**config.mk**
```make
export PLATFORM = ihp-sg13g2
export DESIGN_NAME = multi_lfsr_stream_cipher
export DESIGN_NICKNAME = d
export VERILOG_FILES = /design/src/rtl/xor_cipher_pkg.sv /design/src/rtl/keystream_channel.sv /design/src/rtl/multi_lfsr_stream_cipher.sv
export SDC_FILE = /design/constraint.sdc
export NUM_CORES = 1
export LEC_CHECK = 0
export ABC_AREA = 1
export BUFFER_PORTS_ARGS = -buffer_cell sg13g2_buf_2
export CAP_MARGIN = 20
export CORE_MARGIN = 24
export CORE_UTILIZATION = 45
export CTS_CLUSTER_DIAMETER = 60
export CTS_CLUSTER_SIZE = 4
export DETAILED_ROUTE_END_ITERATION = 10
export PLACE_DENSITY = 0.61
export SYNTH_ARGS = -nofsm -noshare
export SYNTH_HDL_FRONTEND = slang
export SYNTH_SLANG_ARGS = --single-unit
```
**constraint.sdc**
```tcl
create_clock -name clk -period 2.03 [get_ports clk]
set_clock_uncertainty 0.2 [all_clocks]
set_input_delay 0.203 -clock clk [delete_from_list [all_inputs] [get_ports clk]]
set_output_delay 0.203 -clock clk [all_outputs]
set_load 0.005 [all_outputs]
```
**src/rtl/xor_cipher_pkg.sv**
```systemverilog
// Shared constants and keystream step function for the multi-lane cipher.
// Keystream widths up to KS_MAX bits are supported.
package xor_cipher_pkg;

  localparam logic MODE_ROTATE = 1'b0;
  localparam logic MODE_LFSR   = 1'b1;

  localparam int KS_MAX = 64;
  localparam logic [31:0] DEF_LFSR_TAPS = 32'h8020_0003;
  localparam int DEF_HB_W = 24;

  // ks and taps are zero-extended to KS_MAX; w is the live width.
  function automatic logic [KS_MAX-1:0] next_ks(
    input logic [KS_MAX-1:0] ks,
    input logic              mode,
    input logic [KS_MAX-1:0] taps,
    input int                w
  );
    logic [KS_MAX-1:0] r;
    r = ks >> 1;
    if (mode == MODE_LFSR) begin
      r = r ^ (ks[0] ? taps : '0);
    end else begin
      r = r | (KS_MAX'(ks[0]) << (w - 1));
    end
    return r;
  endfunction

endpackage

```
**src/rtl/keystream_channel.sv**
```systemverilog
// One bit-serial cipher lane: keystream state plus registered XOR output.
// load has priority over advance for ks; dout always uses the old ks[0].
module keystream_channel
  import xor_cipher_pkg::*;
#(
  parameter int              KEY_W = 32,
  parameter logic [KEY_W-1:0] TAPS = '0
) (
  input  logic             clk,
  input  logic             rst_n,
  input  logic             adv,
  input  logic             load,
  input  logic             mode,
  input  logic [KEY_W-1:0] seed,
  input  logic             din,
  output logic             dout
);

  logic [KEY_W-1:0] ks;
  logic [KEY_W-1:0] ks_step;

  assign ks_step = KEY_W'(next_ks(
    KS_MAX'(ks), mode, KS_MAX'(TAPS), KEY_W));

  always_ff @(posedge clk or negedge rst_n) begin
    if (!rst_n) begin
      ks   <= '0;
      dout <= 1'b0;
    end else begin
      if (adv) begin
        dout <= din ^ ks[0];
      end
      if (load) begin
        ks <= seed;
      end else if (adv) begin
        ks <= ks_step;
      end
    end
  end

endmodule

```
**src/rtl/multi_lfsr_stream_cipher.sv**
```systemverilog
// N-lane XOR stream cipher with serial {mode,key} config chain.
// CIPHER_LFSR_EN enables the Galois LFSR keystream mode.
module multi_lfsr_stream_cipher
  import xor_cipher_pkg::*;
#(
  parameter int               KEY_W     = 32,
  parameter int               CH        = 2,
  parameter logic [KEY_W-1:0] LFSR_TAPS = KEY_W'(DEF_LFSR_TAPS),
  parameter int               HB_W      = DEF_HB_W
) (
  input  logic          clk,
  input  logic          rst_n,
  input  logic          cfg_en,
  input  logic          cfg_i,
  output logic          cfg_o,
  input  logic [CH-1:0] ch_en,
  input  logic [CH-1:0] sync,
  input  logic [CH-1:0] din,
  output logic [CH-1:0] dout,
  output logic          ready,
  output logic [2:0]    heartbeat
);

  logic [KEY_W:0]   cfg_q;
  logic             cfg_en_q;
  logic             commit;
  logic             live;
  logic             mode;
  logic [KEY_W-1:0] key;
  logic [KEY_W-1:0] seed;
  logic [HB_W-1:0]  hb;

  assign key    = cfg_q[KEY_W-1:0];
  assign commit = cfg_en_q & ~cfg_en;
  assign live   = ready & ~cfg_en;
  assign cfg_o  = cfg_q[KEY_W];

`ifdef CIPHER_LFSR_EN
  assign mode = cfg_q[KEY_W];
  // An all-zero LFSR state never leaves zero, so seed it with 1.
  assign seed = (mode == MODE_LFSR && key == '0)
              ? KEY_W'(1) : key;
`else
  assign mode = MODE_ROTATE;
  assign seed = key;
`endif

  always_ff @(posedge clk or negedge rst_n) begin
    if (!rst_n) begin
      cfg_q    <= '0;
      cfg_en_q <= 1'b0;
      ready    <= 1'b0;
      hb       <= '0;
    end else begin
      cfg_en_q <= cfg_en;
      hb       <= hb + 1'b1;
      if (cfg_en) begin
        cfg_q <= {cfg_q[KEY_W-1:0], cfg_i};
      end
      if (commit) begin
        ready <= 1'b1;
      end
    end
  end

  assign heartbeat = hb[HB_W-1 -: 3];

  for (genvar c = 0; c < CH; c++) begin : g_ch
    keystream_channel #(
      .KEY_W (KEY_W),
      .TAPS  (LFSR_TAPS)
    ) u_ch (
      .clk   (clk),
      .rst_n (rst_n),
      .adv   (ch_en[c] & live),
      .load  (commit | (sync[c] & live)),
      .mode  (mode),
      .seed  (seed),
      .din   (din[c]),
      .dout  (dout[c])
    );
  end

endmodule

```
Yosys cells after proc, flatten, opt, wreduce, memory -nomap -nowiden

Cells that the tools add are included.
Widths: inputs -> output; s select.

$add $sub $neg: 1
Muxes and demuxes: 4
Bitwise gates (word level): 13
Reduce and logical (&&, ||, !) cells: 2

Operator list:

| cell                  | count |
|---|---|
| $mux 32               | 4 |
| $or 31x32->32         | 2 |
| $add 24x1->24 const B | 1 |
| $and 1x1->1           | 6 |
| $reduce_bool 2->1     | 2 |
| $or 1x1->1            | 2 |
| $xor 1x1->1           | 2 |
| $not 1->1             | 1 |

Bits in registers: 125
Input port bits: 10

Logic depth before layout (Yosys ltp)

Gate-level depths: netlist (run 1).

Depth after elaboration: 5
Mapped depth: 10

Cells and area by module

Synthesis (run 1) repeated with hierarchy kept, for this count alone.

Cell total of the unflattened synthesis: 596
Area, all modules: 10291.0 um^2

Modules (own cells, without submodules):

| module                   | times used | cells each | area an instance (um^2) |
|---|---|---|---|
| keystream_channel        | 2          | 180        | 2961.0 |
| multi_lfsr_stream_cipher | 1          | 236        | 4369.1 |

Least setup slack after synthesis (run 1)

OpenSTA, ideal clock, no wires.

Path type: register to register
Start point: register hb[0]
End point: register hb[20]
Data arrival time: 1405 ps
Data required time: 1705 ps
Path slack: 300 ps
Cell stages (with the launch flop): 10
Clock period less this slack: 1730 ps
Cell sequence: dfrbpq_1 > nand3_1 > nor3_2 > nand4_1 > nor3_2 > nand4_1 > nor3_2 > nand2_2 > nor2_2 > xnor2_1

Longest elaborated chain between the ends: 1

RTL lines:

| item                   | line                           | text |
|---|---|---|
| from (decl)            | multi_lfsr_stream_cipher.sv:31 | `logic [HB_W-1:0] hb;` |
| from (signal assigned) | multi_lfsr_stream_cipher.sv:56 | `hb <= hb + 1'b1;` |
| $add 24x1->24          | multi_lfsr_stream_cipher.sv:56 |  |

No other way between the ends.
A chain may end at the register's enable or synchronous reset.

Worst setup path in the final report (run 1)

Ends and elaborated chain as after synthesis.

==> results of run 1 <==
power by group through the flow:
| stage | logic [mW] | registers, mW | clock network (mW) |
|---|---|---|---|
| after floorplan | 0.266 | 3.82 | 0 |
| after global placement | 0.410 | 3.85 | 0 |
| after detailed placement | 0.424 | 3.85 | 0 |
| after CTS | 0.437 | 3.83 | 3.28 |
| after global routing | 0.491 | 3.86 | 3.40 |
| final | 0.434 | 3.83 | 3.25 |
cells by family (layout without fill, tap and decap cells):
group / after synthesis / in the layout / synth area share
AOI/OAI and AO/OA: 169 / 169 / 0.168
and+or+nand+nor: 148 / 148 / 0.120
DFF: 125 / 125 / 0.627
buffers and inverters: 97 / 219 / 0.0619
xor gates and xnor gates: 15 / 15 / 0.0223
critical path, stage by stage, from the launching register on:
cell	delay (ns)
sg13g2_dfrbpq_1	0.21
sg13g2_nand3_1	0.16
sg13g2_nor3_2	0.18
sg13g2_nand4_1	0.19
sg13g2_nor3_2	0.14
sg13g2_nand4_1	0.19
sg13g2_nor3_2	0.21
sg13g2_nand2_2	0.13
sg13g2_nor2_2	0.09
sg13g2_xnor2_1	0.09
synth_stat cells:
| library cell | instances |
|---|---|
| sg13g2_buf_1 | 41 |
| sg13g2_dfrbpq_1 | 125 |
| sg13g2_nand2_2 | 1 |
| sg13g2_nand4_1 | 5 |
| sg13g2_nand2b_1 | 1 |
| sg13g2_xor2_1 | 4 |
| sg13g2_nor3_1 | 3 |
| sg13g2_xnor2_1 | 11 |
| sg13g2_o21ai_1 | 37 |
| sg13g2_nor3_2 | 5 |
| sg13g2_nor2_2 | 1 |
| sg13g2_a22oi_1 | 62 |
| sg13g2_nand2_1 | 112 |
| sg13g2_and2_1 | 1 |
| sg13g2_nor2_1 | 9 |
| sg13g2_nand3_1 | 6 |
| sg13g2_a21oi_1 | 70 |
| sg13g2_inv_1 | 55 |
| sg13g2_inv_2 | 1 |
| sg13g2_nor2b_1 | 4 |
metrics by stage:
step / cells / worst slack (ns) / power, mW
floorplan: 554 / 0.300 / 4.09
global placement: 608 / 0.205 / 4.26
detailed placement: 608 / 0.121 / 4.28
CTS: 666 / 0.112 / 7.55
global route: 676 / -0.0206 / 7.74
finish: 676 / 0.112 / 7.52
state kept, by name (all words and copies together) (netlist names):
name            cells
g_ch.u_ch.ks       64
cfg_q              33
hb                 24
g_ch.u_ch.dout      2
cfg_en_q            1
ready               1
repair_timing:
item	4_1_cts	5_1_grt
resized for setup	0	1
setup buffers	0	10
endpoints found under the setup margin	0	7
endpoints found under the hold margin	9	0
hold buffers	6	0
cell type report:
class,count,share of cell area
clock buffers,49,0.126
multi-input cells,332,0.254
clock inverters,3,0.00136
inverters,56,0.0256
flip-flops and latches,125,0.511
repair buffers,111,0.0824
metal layers:
metal | vias up | wire [um] | track usage | share of wire
Metal1 | 2223 | - | - | -
Metal5 | - | 0 | 0 | 0
Metal2 | 1973 | 8950 | 0.151 | 0.55
Metal4 | 0 | 468 | 0.00241 | 0.029
Metal3 | 79 | 6910 | 0.0903 | 0.42
how the worst max path moves through the flow:
stage	end	slack [ns]	cells after the start
global placement	hb[20]	0.20	9
global route	hb[20]	-0.02	9
CTS	hb[20]	0.11	9
floorplan	hb[20]	0.30	9
finish	hb[20]	0.11	9
detailed placement	hb[20]	0.12	9
==> results.txt, run 1 <==
Sum of negative setup slack: 0 ns
Worst path required time: 2.07 ns
Clk network pwr share: 0.433
Combinational fraction of design power: 0.058
Critical path origin: hb[0]
Logic depth of the worst register-to-register path: 9
Clock tree from TritonCTS: built
Initial antenna violation count: 0
Outcome: complete, but fails checks
Instance area at placement: 10,300 um2
Fraction of final layout cells sized beyond drive strength 1: 0.129
Routed wirelength normalized by instance count: 24.2 um
Min-delay worst type: in2reg
Count of buffers inserted at the top-level ports: 16
Post-Synthesis Mean Instance Area: 17.6 um2
Number of max-cap violations: 0
Seq cells post-synth: 125
Via count of the first global-routing pass: 4,426
Standard-cell rows: 38
Filler cell count in the final layout: 1,094
Depth of the CTS H-tree: 5
First-pass GRT wire length: 27.2 mm
Violations in the final reports: max-fanout violations
Startpoint of the worst-slack reg-to-reg timing path: hb[0]
Part of the cycle the worst path needs: 0.945
Worst R2R End: hb[20]
Number of vias in the routed layout: 4,275
Clock sinks: 125
Signed area change from the synthesized netlist to the final layout: 22.7%
Net switching power figure: 1.29 mW
Max Clk Rate: 0.521 GHz
Hold endpoint: g_ch[0].u_ch.ks[24]
Clock-pin slew reported for the worst setup and hold paths after clock tree synthesis: 0.02 ns
Leakage power summed over all cells: 659 nW
Clock latency on the worst-skew pair: 0.37 ns
Starting Density: 0.463
Number of clock buffers inserted by TritonCTS: 49
Number of hold violations in the final report: 0
PD cells: 627 nW/um2
Nets: 685
Die X-Extent: 195 um
Core area: 21,100 um2
GRT Resource Usage Total: 0.0593
Setup Crit Path Kind: reg2reg
Clock root buffer: sg13g2_buf_8
Most frequent cells in the layout: sg13g2_dfrbpq_1 (125), sg13g2_nand2_1 (112), sg13g2_buf_1 (76), sg13g2_a21oi_1 (70), sg13g2_a22oi_1 (62)
Max Fanout on Critical Path: 5
Fraction of synthesized cell area taken by the top area cell type: 0.627
Switching part of the total power: 0.172
Via/cell ratio: 6.32
Remaining routing DRC violations: 0
Post-route cell area: 12,000 um2
Worst hold start: sync[0]
Crit path time final: 1.92 ns
Top area cells in the synthesized netlist: sg13g2_dfrbpq_1 (63%), sg13g2_nand2_1 (8.3%), sg13g2_a22oi_1 (6.9%), sg13g2_a21oi_1 (6.5%), sg13g2_o21ai_1 (3.4%)
Commonest non-fill, non-tap cell in the layout: sg13g2_dfrbpq_1
Warnings, synthesis: 1
Worst slew pin tran: 0.326 ns
Endpoint type of the worst setup path: flip-flop
FF-to-FF setup slack: 0.11 ns
Buffer levels on the longest clock path: 3
Antenna Diode Count: 0
HPWL after detailed placement: 11.6 mm
Wirelength, routed: 16.3 mm
Area used by multi-input combinational logic: 3040 um2
Final slew viol count: 0
Initial detailed-routing violation count: 229
Well-Tap Cells: 0
Count of distinct cell types in the synthesized netlist: 20
Fin Hold WS: 0.0322 ns
Mapped Cells: 554
Sequential-to-total area share from yosys stat: 0.627
WHS Path Cells: 4
Number of nets with antenna violations after routing: 0
Area of the mapped netlist: 9760 um2
Die area: 38,100 um2
Pre-antenna DRT Iters: 5
Cell type with the largest total area after synthesis: sg13g2_dfrbpq_1
Flop pwr share: 0.509
Crit path DAT: 1.96 ns
Height of the die: 195 um
Net count of the mapped netlist: 564
Setup Viol. Count Final: 0
Pins over their fanout limit: 1
Internal power component: 6.23 mW
Startpoint types: flip-flop
Layout Utilization: 0.568
Total overflow reported by the global router: 0
Area taken by flip-flops and latches: 6120 um2
Worst max-slew margin expressed relative to the limit: 0.870
I/O pins: 17
Pin count of the biggest net entering global routing: 17
Peak VDD IR: 10.1 mV
Gp weighted congestion: 0.457
Note: power is estimated with default switching activity, not from simulation.
==> run 2: changes to the inputs <==
--- a/config.mk
+++ b/config.mk
@@ -13,7 +13,8 @@
 export CTS_CLUSTER_DIAMETER = 60
 export CTS_CLUSTER_SIZE = 4
 export DETAILED_ROUTE_END_ITERATION = 10
-export PLACE_DENSITY = 0.61
+export PLACE_DENSITY = 0.6
 export SYNTH_ARGS = -nofsm -noshare
 export SYNTH_HDL_FRONTEND = slang
+export SYNTH_HIERARCHICAL = 1
 export SYNTH_SLANG_ARGS = --single-unit
==> results.txt, run 2 <==
Mapped Cells: 596 (was 554)
Biggest regs: g_ch.u_ch/ks (64), cfg_q (33), hb (24) (was g_ch.u_ch.ks (64), cfg_q (33), hb (24))
Layout Utilization: 0.556 (was 0.568)
Max Fanout on Critical Path: 4 (was 5)
First-pass GRT wire length: 26.0 mm (was 27.2 mm)
Top area cells in the synthesized netlist: sg13g2_dfrbpq_1 (60%), sg13g2_nand2_1 (11%), sg13g2_nand3_1 (7.0%), sg13g2_nand2_2 (6.0%), sg13g2_a21oi_1 (1.9%) (was sg13g2_dfrbpq_1 (63%), sg13g2_nand2_1 (8.3%), sg13g2_a22oi_1 (6.9%), sg13g2_a21oi_1 (6.5%), sg13g2_o21ai_1 (3.4%))
Initial detailed-routing violation count: 114 (was 229)
Count of buffers inserted at the top-level ports: 16 (unchanged)
Buffer levels on the longest clock path: 3 (unchanged)
Setup Viol. Count Final: 0 (unchanged)
Fin Hold WS: 0.0243 ns (was 0.0322 ns)
Final slew viol count: 0 (unchanged)
Depth of the CTS H-tree: 5 (unchanged)
Count of non-filler cells in the finished layout: 731 (was 676)
Commonest non-fill, non-tap cell in the layout: sg13g2_nand2_1 (was sg13g2_dfrbpq_1)
Combinational fraction of design power: 0.059 (was 0.058)
Outcome: complete, but fails checks (unchanged)
Flop pwr share: 0.516 (was 0.509)
Startpoint types: flip-flop (unchanged)
HPWL after detailed placement: 10.9 mm (was 11.6 mm)
Height of the die: 199 um (was 195 um)
Net switching power figure: 1.33 mW (was 1.29 mW)
Number of vias in the routed layout: 4,191 (was 4,275)
Part of the cycle the worst path needs: 0.933 (was 0.945)
Well-Tap Cells: 0 (unchanged)
Fraction of synthesized cell area taken by the top area cell type: 0.595 (was 0.627)
Worst slew pin tran: 0.339 ns (was 0.326 ns)
PD cells: 617 nW/um2 (was 627 nW/um2)
Internal power component: 6.30 mW (was 6.23 mW)
GRT Resource Usage Total: 0.0552 (was 0.0593)
Cell type with the largest total area after synthesis: sg13g2_dfrbpq_1 (unchanged)
Initial antenna violation count: 0 (unchanged)
Remaining routing DRC violations: 0 (unchanged)
Routed wirelength normalized by instance count: 21.3 um (was 24.2 um)
I/O pins: 17 (unchanged)
Most frequent cells in the layout: sg13g2_nand2_1 (153), sg13g2_dfrbpq_1 (123), sg13g2_nand3_1 (79), sg13g2_buf_1 (77), sg13g2_nand2_2 (57) (was sg13g2_dfrbpq_1 (125), sg13g2_nand2_1 (112), sg13g2_buf_1 (76), sg13g2_a21oi_1 (70), sg13g2_a22oi_1 (62))
Die area: 39,700 um2 (was 38,100 um2)
Instance area at placement: 10,600 um2 (was 10,300 um2)
Peak VDD IR: 16.4 mV (was 10.1 mV)
Sequential-to-total area share from yosys stat: 0.595 (was 0.627)
Count of distinct cell types in the synthesized netlist: 24 (was 20)
Number of hold violations in the final report: 0 (unchanged)
Clk network pwr share: 0.425 (was 0.433)
Filler cell count in the final layout: 1,220 (was 1,094)
Seq cells post-synth: 125 (unchanged)
Delay of the slowest critical-path stage: 0.21 ns (about the same)
Antenna Diode Count: 0 (unchanged)
Worst path required time: 2.08 ns (was 2.07 ns)
Crit path DAT: 1.94 ns (was 1.96 ns)
Core area: 22,300 um2 (was 21,100 um2)
Clock latency on the worst-skew pair: 0.37 ns (about the same)
Clock root buffer: sg13g2_buf_8 (unchanged)
Commonest cells in the netlist: sg13g2_nand2_1 (153), sg13g2_dfrbpq_1 (125), sg13g2_nand3_1 (79) (was sg13g2_dfrbpq_1 (125), sg13g2_nand2_1 (112), sg13g2_a21oi_1 (70))
Clock sinks: 125 (unchanged)
Gp weighted congestion: 0.507 (was 0.457)
Total overflow reported by the global router: 0 (unchanged)
Clock tree from TritonCTS: built (unchanged)
Starting Density: 0.462 (was 0.463)
Post-Synthesis Mean Instance Area: 17.3 um2 (was 17.6 um2)
Pins over their fanout limit: 1 (unchanged)
Warnings, synthesis: 5 (was 1)
Endpoint type of the worst setup path: flip-flop (unchanged)
Violations in the final reports: max-fanout violations (unchanged)
Wirelength, routed: 15.6 mm (was 16.3 mm)
Signed area change from the synthesized netlist to the final layout: 20.3% (was 22.7%)
Worst max-slew margin expressed relative to the limit: 0.865 (was 0.870)
Pre-antenna DRT Iters: 4 (was 5)
Register name with the most flops: g_ch.u_ch/ks (was g_ch.u_ch.ks)
Min-delay worst type: in2async (was in2reg)
Nets: 740 (was 685)
Number of nets with antenna violations after routing: 0 (unchanged)
Crit path time final: 1.89 ns (was 1.92 ns)
Pin count of the biggest net entering global routing: 17 (unchanged)
Leading cell type by number of instances after synthesis: sg13g2_nand2_1 (was sg13g2_dfrbpq_1)
Clock-pin slew reported for the worst setup and hold paths after clock tree synthesis: 0.02 ns (about the same)
Flip-flop cell with the highest count after synthesis: sg13g2_dfrbpq_1 (unchanged)
Via count of the first global-routing pass: 4,339 (was 4,426)
Standard-cell rows: 39 (was 38)
Area of the mapped netlist: 10,300 um2 (was 9760 um2)
Number of placed instances with taps included: 649 (was 608)
Dominant delay contributor by cell family on the critical path: simple AND/OR/NAND/NOR gates (unchanged)
Leakage power summed over all cells: 703 nW (was 659 nW)
Max Clk Rate: 0.528 GHz (was 0.521 GHz)
Buf/Inv on CP: 1 (was 0)
Most frequent CP cell: sg13g2_nor3_2 (unchanged)
Die X-Extent: 199 um (was 195 um)
Worst path slowest cell: sg13g2_nand3_1 (was sg13g2_dfrbpq_1)
Number of clock buffers inserted by TritonCTS: 49 (unchanged)
Number of max-cap violations: 0 (unchanged)
Switching part of the total power: 0.174 (was 0.172)
Setup Crit Path Kind: reg2reg (unchanged)
Via/cell ratio: 5.73 (was 6.32)
Flip-flop count of the largest register, all copies and words added: 64 (unchanged)
Sum of negative setup slack: 0 ns (unchanged)
Post-route cell area: 12,400 um2 (was 12,000 um2)
Fraction of final layout cells sized beyond drive strength 1: 0.194 (was 0.129)
CP cell instances: nand2_2 > nor3_2 > nand4_1 > buf_2 > nor3_2 > nand4_1 > nor3_2 > nand3_1 > nor3_2 > nand3_1 > nand2_1 (was nand3_1 > nor3_2 > nand4_1 > nor3_2 > nand4_1 > nor3_2 > nand2_2 > nor2_2 > xnor2_1)
-- run 2: cell types whose count changed after synthesis, sizes merged, moves of 6 or more --
| cell | change |
|---|---|
| nand3 | +73 |
| a22oi | -56 |
| nand2b | +6 |
| nand2 | +97 |
| o21ai | -17 |
| nor2 | +17 |
| nor2b | +6 |
| buf | -11 |
| a21oi | -48 |
| inv | -21 |
-- run 2: area by class of cell --
type | instances | area, um2 | area share
flip-flops and latches | 125 | 6130 | 0.495
tie cells | 8 | 58.1 | 0.00469
multi-input cells | 405 | 3610 | 0.291
clock inverters | 3 | 16.3 | 0.00132
repair buffers | 106 | 880 | 0.0711
clock buffers | 49 | 1500 | 0.121
inverters | 35 | 192 | 0.0155
-- run 2: worst paths after layout --
check,startpoint,end,slack [ns],cells after the start
min in group clk,ch_en[1],g_ch[1].u_ch/ks[1],0.05,5
max reg2reg,hb[1],hb[21],0.14,11
max in group asynchronous,rst_n,cfg_q[20],1.20,3
max,hb[1],hb[21],0.14,11
min,rst_n,hb[13],0.02,2
min reg2reg,hb[7],hb[7],0.08,1
-- run 2: power by group through the flow --
stage	combinational [mW]	sequential, mW	clock (mW)
floorplan	0.330	3.91	0
global placement	0.421	3.96	0
detailed placement	0.435	3.96	0
CTS	0.454	3.94	3.29
global route	0.515	3.97	3.41
finish	0.450	3.94	3.25
-- run 2: through the flow --
step	setup WS [ns]	power [mW]
floorplan	0.119	4.24
global placement	0.140	4.38
detailed placement	0.0690	4.40
CTS	0.0443	7.68
global route	-0.0316	7.90
finish	0.137	7.64
-- run 2: kinds of logic (layout without fill, tap and decap cells) --
| kind of cell | after synthesis | count (layout) | share of synthesized area |
|---|---|---|---|
| other | 1 | 8 | 0.000705 |
| and+or+nand+nor | 342 | 342 | 0.285 |
| muxes | 1 | 1 | 0.00176 |
| xor gates and xnor gates | 14 | 14 | 0.0197 |
| AOI/OAI and AO/OA | 48 | 48 | 0.0433 |
| DFF | 125 | 125 | 0.595 |
| buffers and inverters | 65 | 193 | 0.0548 |
-- run 2: what timing repair did --
item	4_1_cts	5_1_grt
hold buffers	6	0
gates resized for setup	0	5
endpoints found under the setup margin	0	5
hold endpoints to repair	10	0
setup buffers	0	24
-- run 2: layer usage --
metal	wire length [um]	GRT usage	up-vias
Metal1	-	-	2285
Metal2	8580	0.134	1882
Metal3	6970	0.0912	22
Metal4	54	0	2
Metal5	4	0	-
==> run 3: changes to the inputs <==
==> constraint.sdc (replaced) <==
create_clock -name clk -period 2.03 [get_ports clk]
set_clock_uncertainty 0.2 [all_clocks]
set_input_delay 0.3045 -clock clk [delete_from_list [all_inputs] [get_ports clk]]
set_output_delay 0.3045 -clock clk [all_outputs]
set_load 0.005 [all_outputs]
==> results.txt, run 3 (synthesized netlist as in run 2, its figures left out) <==
Remaining routing DRC violations: 0 (unchanged)
Number of clock buffers inserted by TritonCTS: 49 (unchanged)
Fraction of final layout cells sized beyond drive strength 1: 0.196 (was 0.194)
Buffer levels on the longest clock path: 3 (unchanged)
Area used by multi-input combinational logic: 3600 um2 (was 3610 um2)
I/O pins: 17 (unchanged)
Register name with the most flops: g_ch.u_ch/ks (unchanged)
WHS Path Cells: 3
Nets: 718 (was 740)
Worst max-slew margin expressed relative to the limit: 0.892 (was 0.865)
Setup Crit Path Kind: reg2reg (unchanged)
Clock-pin slew reported for the worst setup and hold paths after clock tree synthesis: 0.02 ns (about the same)
Wirelength, routed: 15.2 mm (was 15.6 mm)
Routed wirelength normalized by instance count: 21.4 um (was 21.3 um)
Antenna Diode Count: 0 (unchanged)
Worst path required time: 2.08 ns (about the same)
Pins over their fanout limit: 1 (unchanged)
Core area: 22,300 um2 (unchanged)
Area taken by flip-flops and latches: 6120 um2 (was 6130 um2)
Violations in the final reports: max-fanout violations (unchanged)
Startpoint of the worst-slack reg-to-reg timing path: hb[0] (was hb[1])
Hold endpoint: g_ch[0].u_ch/dout
Pre-antenna DRT Iters: 4 (unchanged)
Number of nets with antenna violations after routing: 0 (unchanged)
Final slew viol count: 0 (unchanged)
Clock root buffer: sg13g2_buf_8 (unchanged)
Crit path DAT: 1.87 ns (was 1.94 ns)
Filler cell count in the final layout: 1,247 (was 1,220)
Depth of the CTS H-tree: 5 (unchanged)
Biggest regs: g_ch.u_ch/ks (64), cfg_q (33), hb (24) (unchanged)
Height of the die: 199 um (unchanged)
GRT Resource Usage Total: 0.0551 (was 0.0552)
Total routed wire length on the Metal2 layer: 8.14 mm (was 8.58 mm)
Starting Density: 0.462 (unchanged)
Most frequent cells in the layout: sg13g2_nand2_1 (153), sg13g2_dfrbpq_1 (125), sg13g2_nand3_1 (79), sg13g2_nand2_2 (57), sg13g2_buf_1 (55) (was sg13g2_nand2_1 (153), sg13g2_dfrbpq_1 (123), sg13g2_nand3_1 (79), sg13g2_buf_1 (77), sg13g2_nand2_2 (57))
Standard-cell rows: 39 (unchanged)
Routed wire length on Metal4: 99 um (was 54 um)
First-pass GRT wire length: 25.8 mm (was 26.0 mm)
Initial antenna violation count: 0 (unchanged)
Die X-Extent: 199 um (unchanged)
Fin Hold WS: 0.0414 ns (was 0.0243 ns)
Setup Viol. Count Final: 0 (unchanged)
Clock tree from TritonCTS: built (unchanged)
Max Clk Rate: 0.548 GHz (was 0.528 GHz)
Peak VDD IR: 12.7 mV (was 16.4 mV)
Number of hold violations in the final report: 0 (unchanged)
HPWL after detailed placement: 10.8 mm (was 10.9 mm)
Metal3 wire length: 6.96 mm (was 6.97 mm)
FF-to-FF setup slack: 0.20 ns (was 0.14 ns)
Signed area change from the synthesized netlist to the final layout: 18.6% (was 20.3%)
Pin count of the biggest net entering global routing: 17 (unchanged)
Number of vias in the routed layout: 4,112 (was 4,191)
PD cells: 625 nW/um2 (was 617 nW/um2)
Initial detailed-routing violation count: 157 (was 114)
Instance area at placement: 10,600 um2 (about the same)
Post-route cell area: 12,200 um2 (was 12,400 um2)
Worst slew pin tran: 0.270 ns (was 0.339 ns)
Flip-flop count of the largest register, all copies and words added: 64 (unchanged)
Clock sinks: 125 (unchanged)
Gp weighted congestion: 0.507 (about the same)
Endpoint type of the worst setup path: flip-flop (unchanged)
Well-Tap Cells: 0 (unchanged)
Number of max-cap violations: 0 (unchanged)
Leakage power summed over all cells: 708 nW (was 703 nW)
Via count of the first global-routing pass: 4,346 (was 4,339)
Crit path time final: 1.83 ns (was 1.89 ns)
Commonest non-fill, non-tap cell in the layout: sg13g2_nand2_1 (unchanged)
Max Fanout on Critical Path: 4 (unchanged)
Part of the cycle the worst path needs: 0.899 (was 0.933)
Total overflow reported by the global router: 0 (unchanged)
Worst R2R End: hb[21] (unchanged)
Worst hold start: ch_en[0]
Via/cell ratio: 5.80 (was 5.73)
Min-delay worst type: in2reg (was in2async)
Startpoint types: flip-flop (unchanged)
Outcome: complete, but fails checks (unchanged)
Die area: 39,700 um2 (unchanged)
Count of buffers inserted at the top-level ports: 16 (unchanged)
Clock latency on the worst-skew pair: 0.37 ns (about the same)
Logic depth of the worst register-to-register path: 11 (unchanged)
-- run 3: critical path, stage by stage, from the launching register on --
cell and delay (ns):
sg13g2_dfrbpq_1 0.20, sg13g2_nand2_2 0.09, sg13g2_nor3_2 0.09, sg13g2_nand4_1 0.14
sg13g2_nor3_2 0.14, sg13g2_nand4_1 0.18, sg13g2_nor3_2 0.11, sg13g2_nand3_1 0.19
sg13g2_nor2_1 0.15, sg13g2_nand3_1 0.11, sg13g2_nand2_1 0.05, sg13g2_nand2_1 0.04
-- run 3: worst max-delay path by stage --
| stage | start | endpoint | slack (ns) | cells past startpoint |
|---|---|---|---|---|
| finish | hb[0] | hb[21] | 0.20 | 11 |
| floorplan | hb[0] | hb[21] | 0.12 | 11 |
| global placement | hb[0] | hb[21] | 0.21 | 11 |
| global route | hb[0] | hb[21] | -0.02 | 11 |
| detailed placement | hb[0] | hb[21] | 0.13 | 11 |
| CTS | hb[0] | hb[21] | 0.12 | 11 |
-- run 3: area by class of cell --
class | instances | area share
flip-flops and latches | 125 | 0.502
tie cells | 8 | 0.00476
inverters | 35 | 0.0156
clock inverters | 3 | 0.00134
repair buffers | 84 | 0.0581
multi-input cells | 405 | 0.295
clock buffers | 49 | 0.123
-- run 3: metrics by stage --
| step | util | setup slack, ns | total power, mW | std cells | TNS, ns |
|---|---|---|---|---|---|
| 2_1_floorplan | - | 0.119 | 4.24 | 603 | 0 |
| 3_3_place_gp | 0.474 | 0.205 | 4.38 | 649 | 0 |
| 3_5_place_dp | 0.474 | 0.127 | 4.40 | 649 | 0 |
| 4_1_cts | 0.546 | 0.116 | 7.68 | 706 | 0 |
| 5_1_grt | 0.548 | -0.0217 | 7.89 | 709 | -0.0312 |
| 6_report | 0.548 | 0.204 | 7.63 | 709 | 0 |
-- run 3: power by group --
group	internal [mW]	switching [mW]	total [mW]
clock	2.34	0.914	3.25
sequential	3.76	0.173	3.94
combinational	0.199	0.243	0.442
total	6.30	1.33	7.63
-- run 3: repair_timing --
item                       4_1_cts  5_1_grt
setup buffers                    0        3
setup endpoints to repair        0        5
hold buffers                     5        0
gates resized for setup          0        1
hold endpoints to repair         5        0
-- run 3: routing by layer --
layer / track usage / vias to the layer above / part of all wire
Metal1: - / 2237 / -
Metal2: 0.132 / 1854 / 0.54
Metal3: 0.0920 / 21 / 0.46
Metal4: 0 / 0 / 0.0065
Metal5: 0 / - / 0
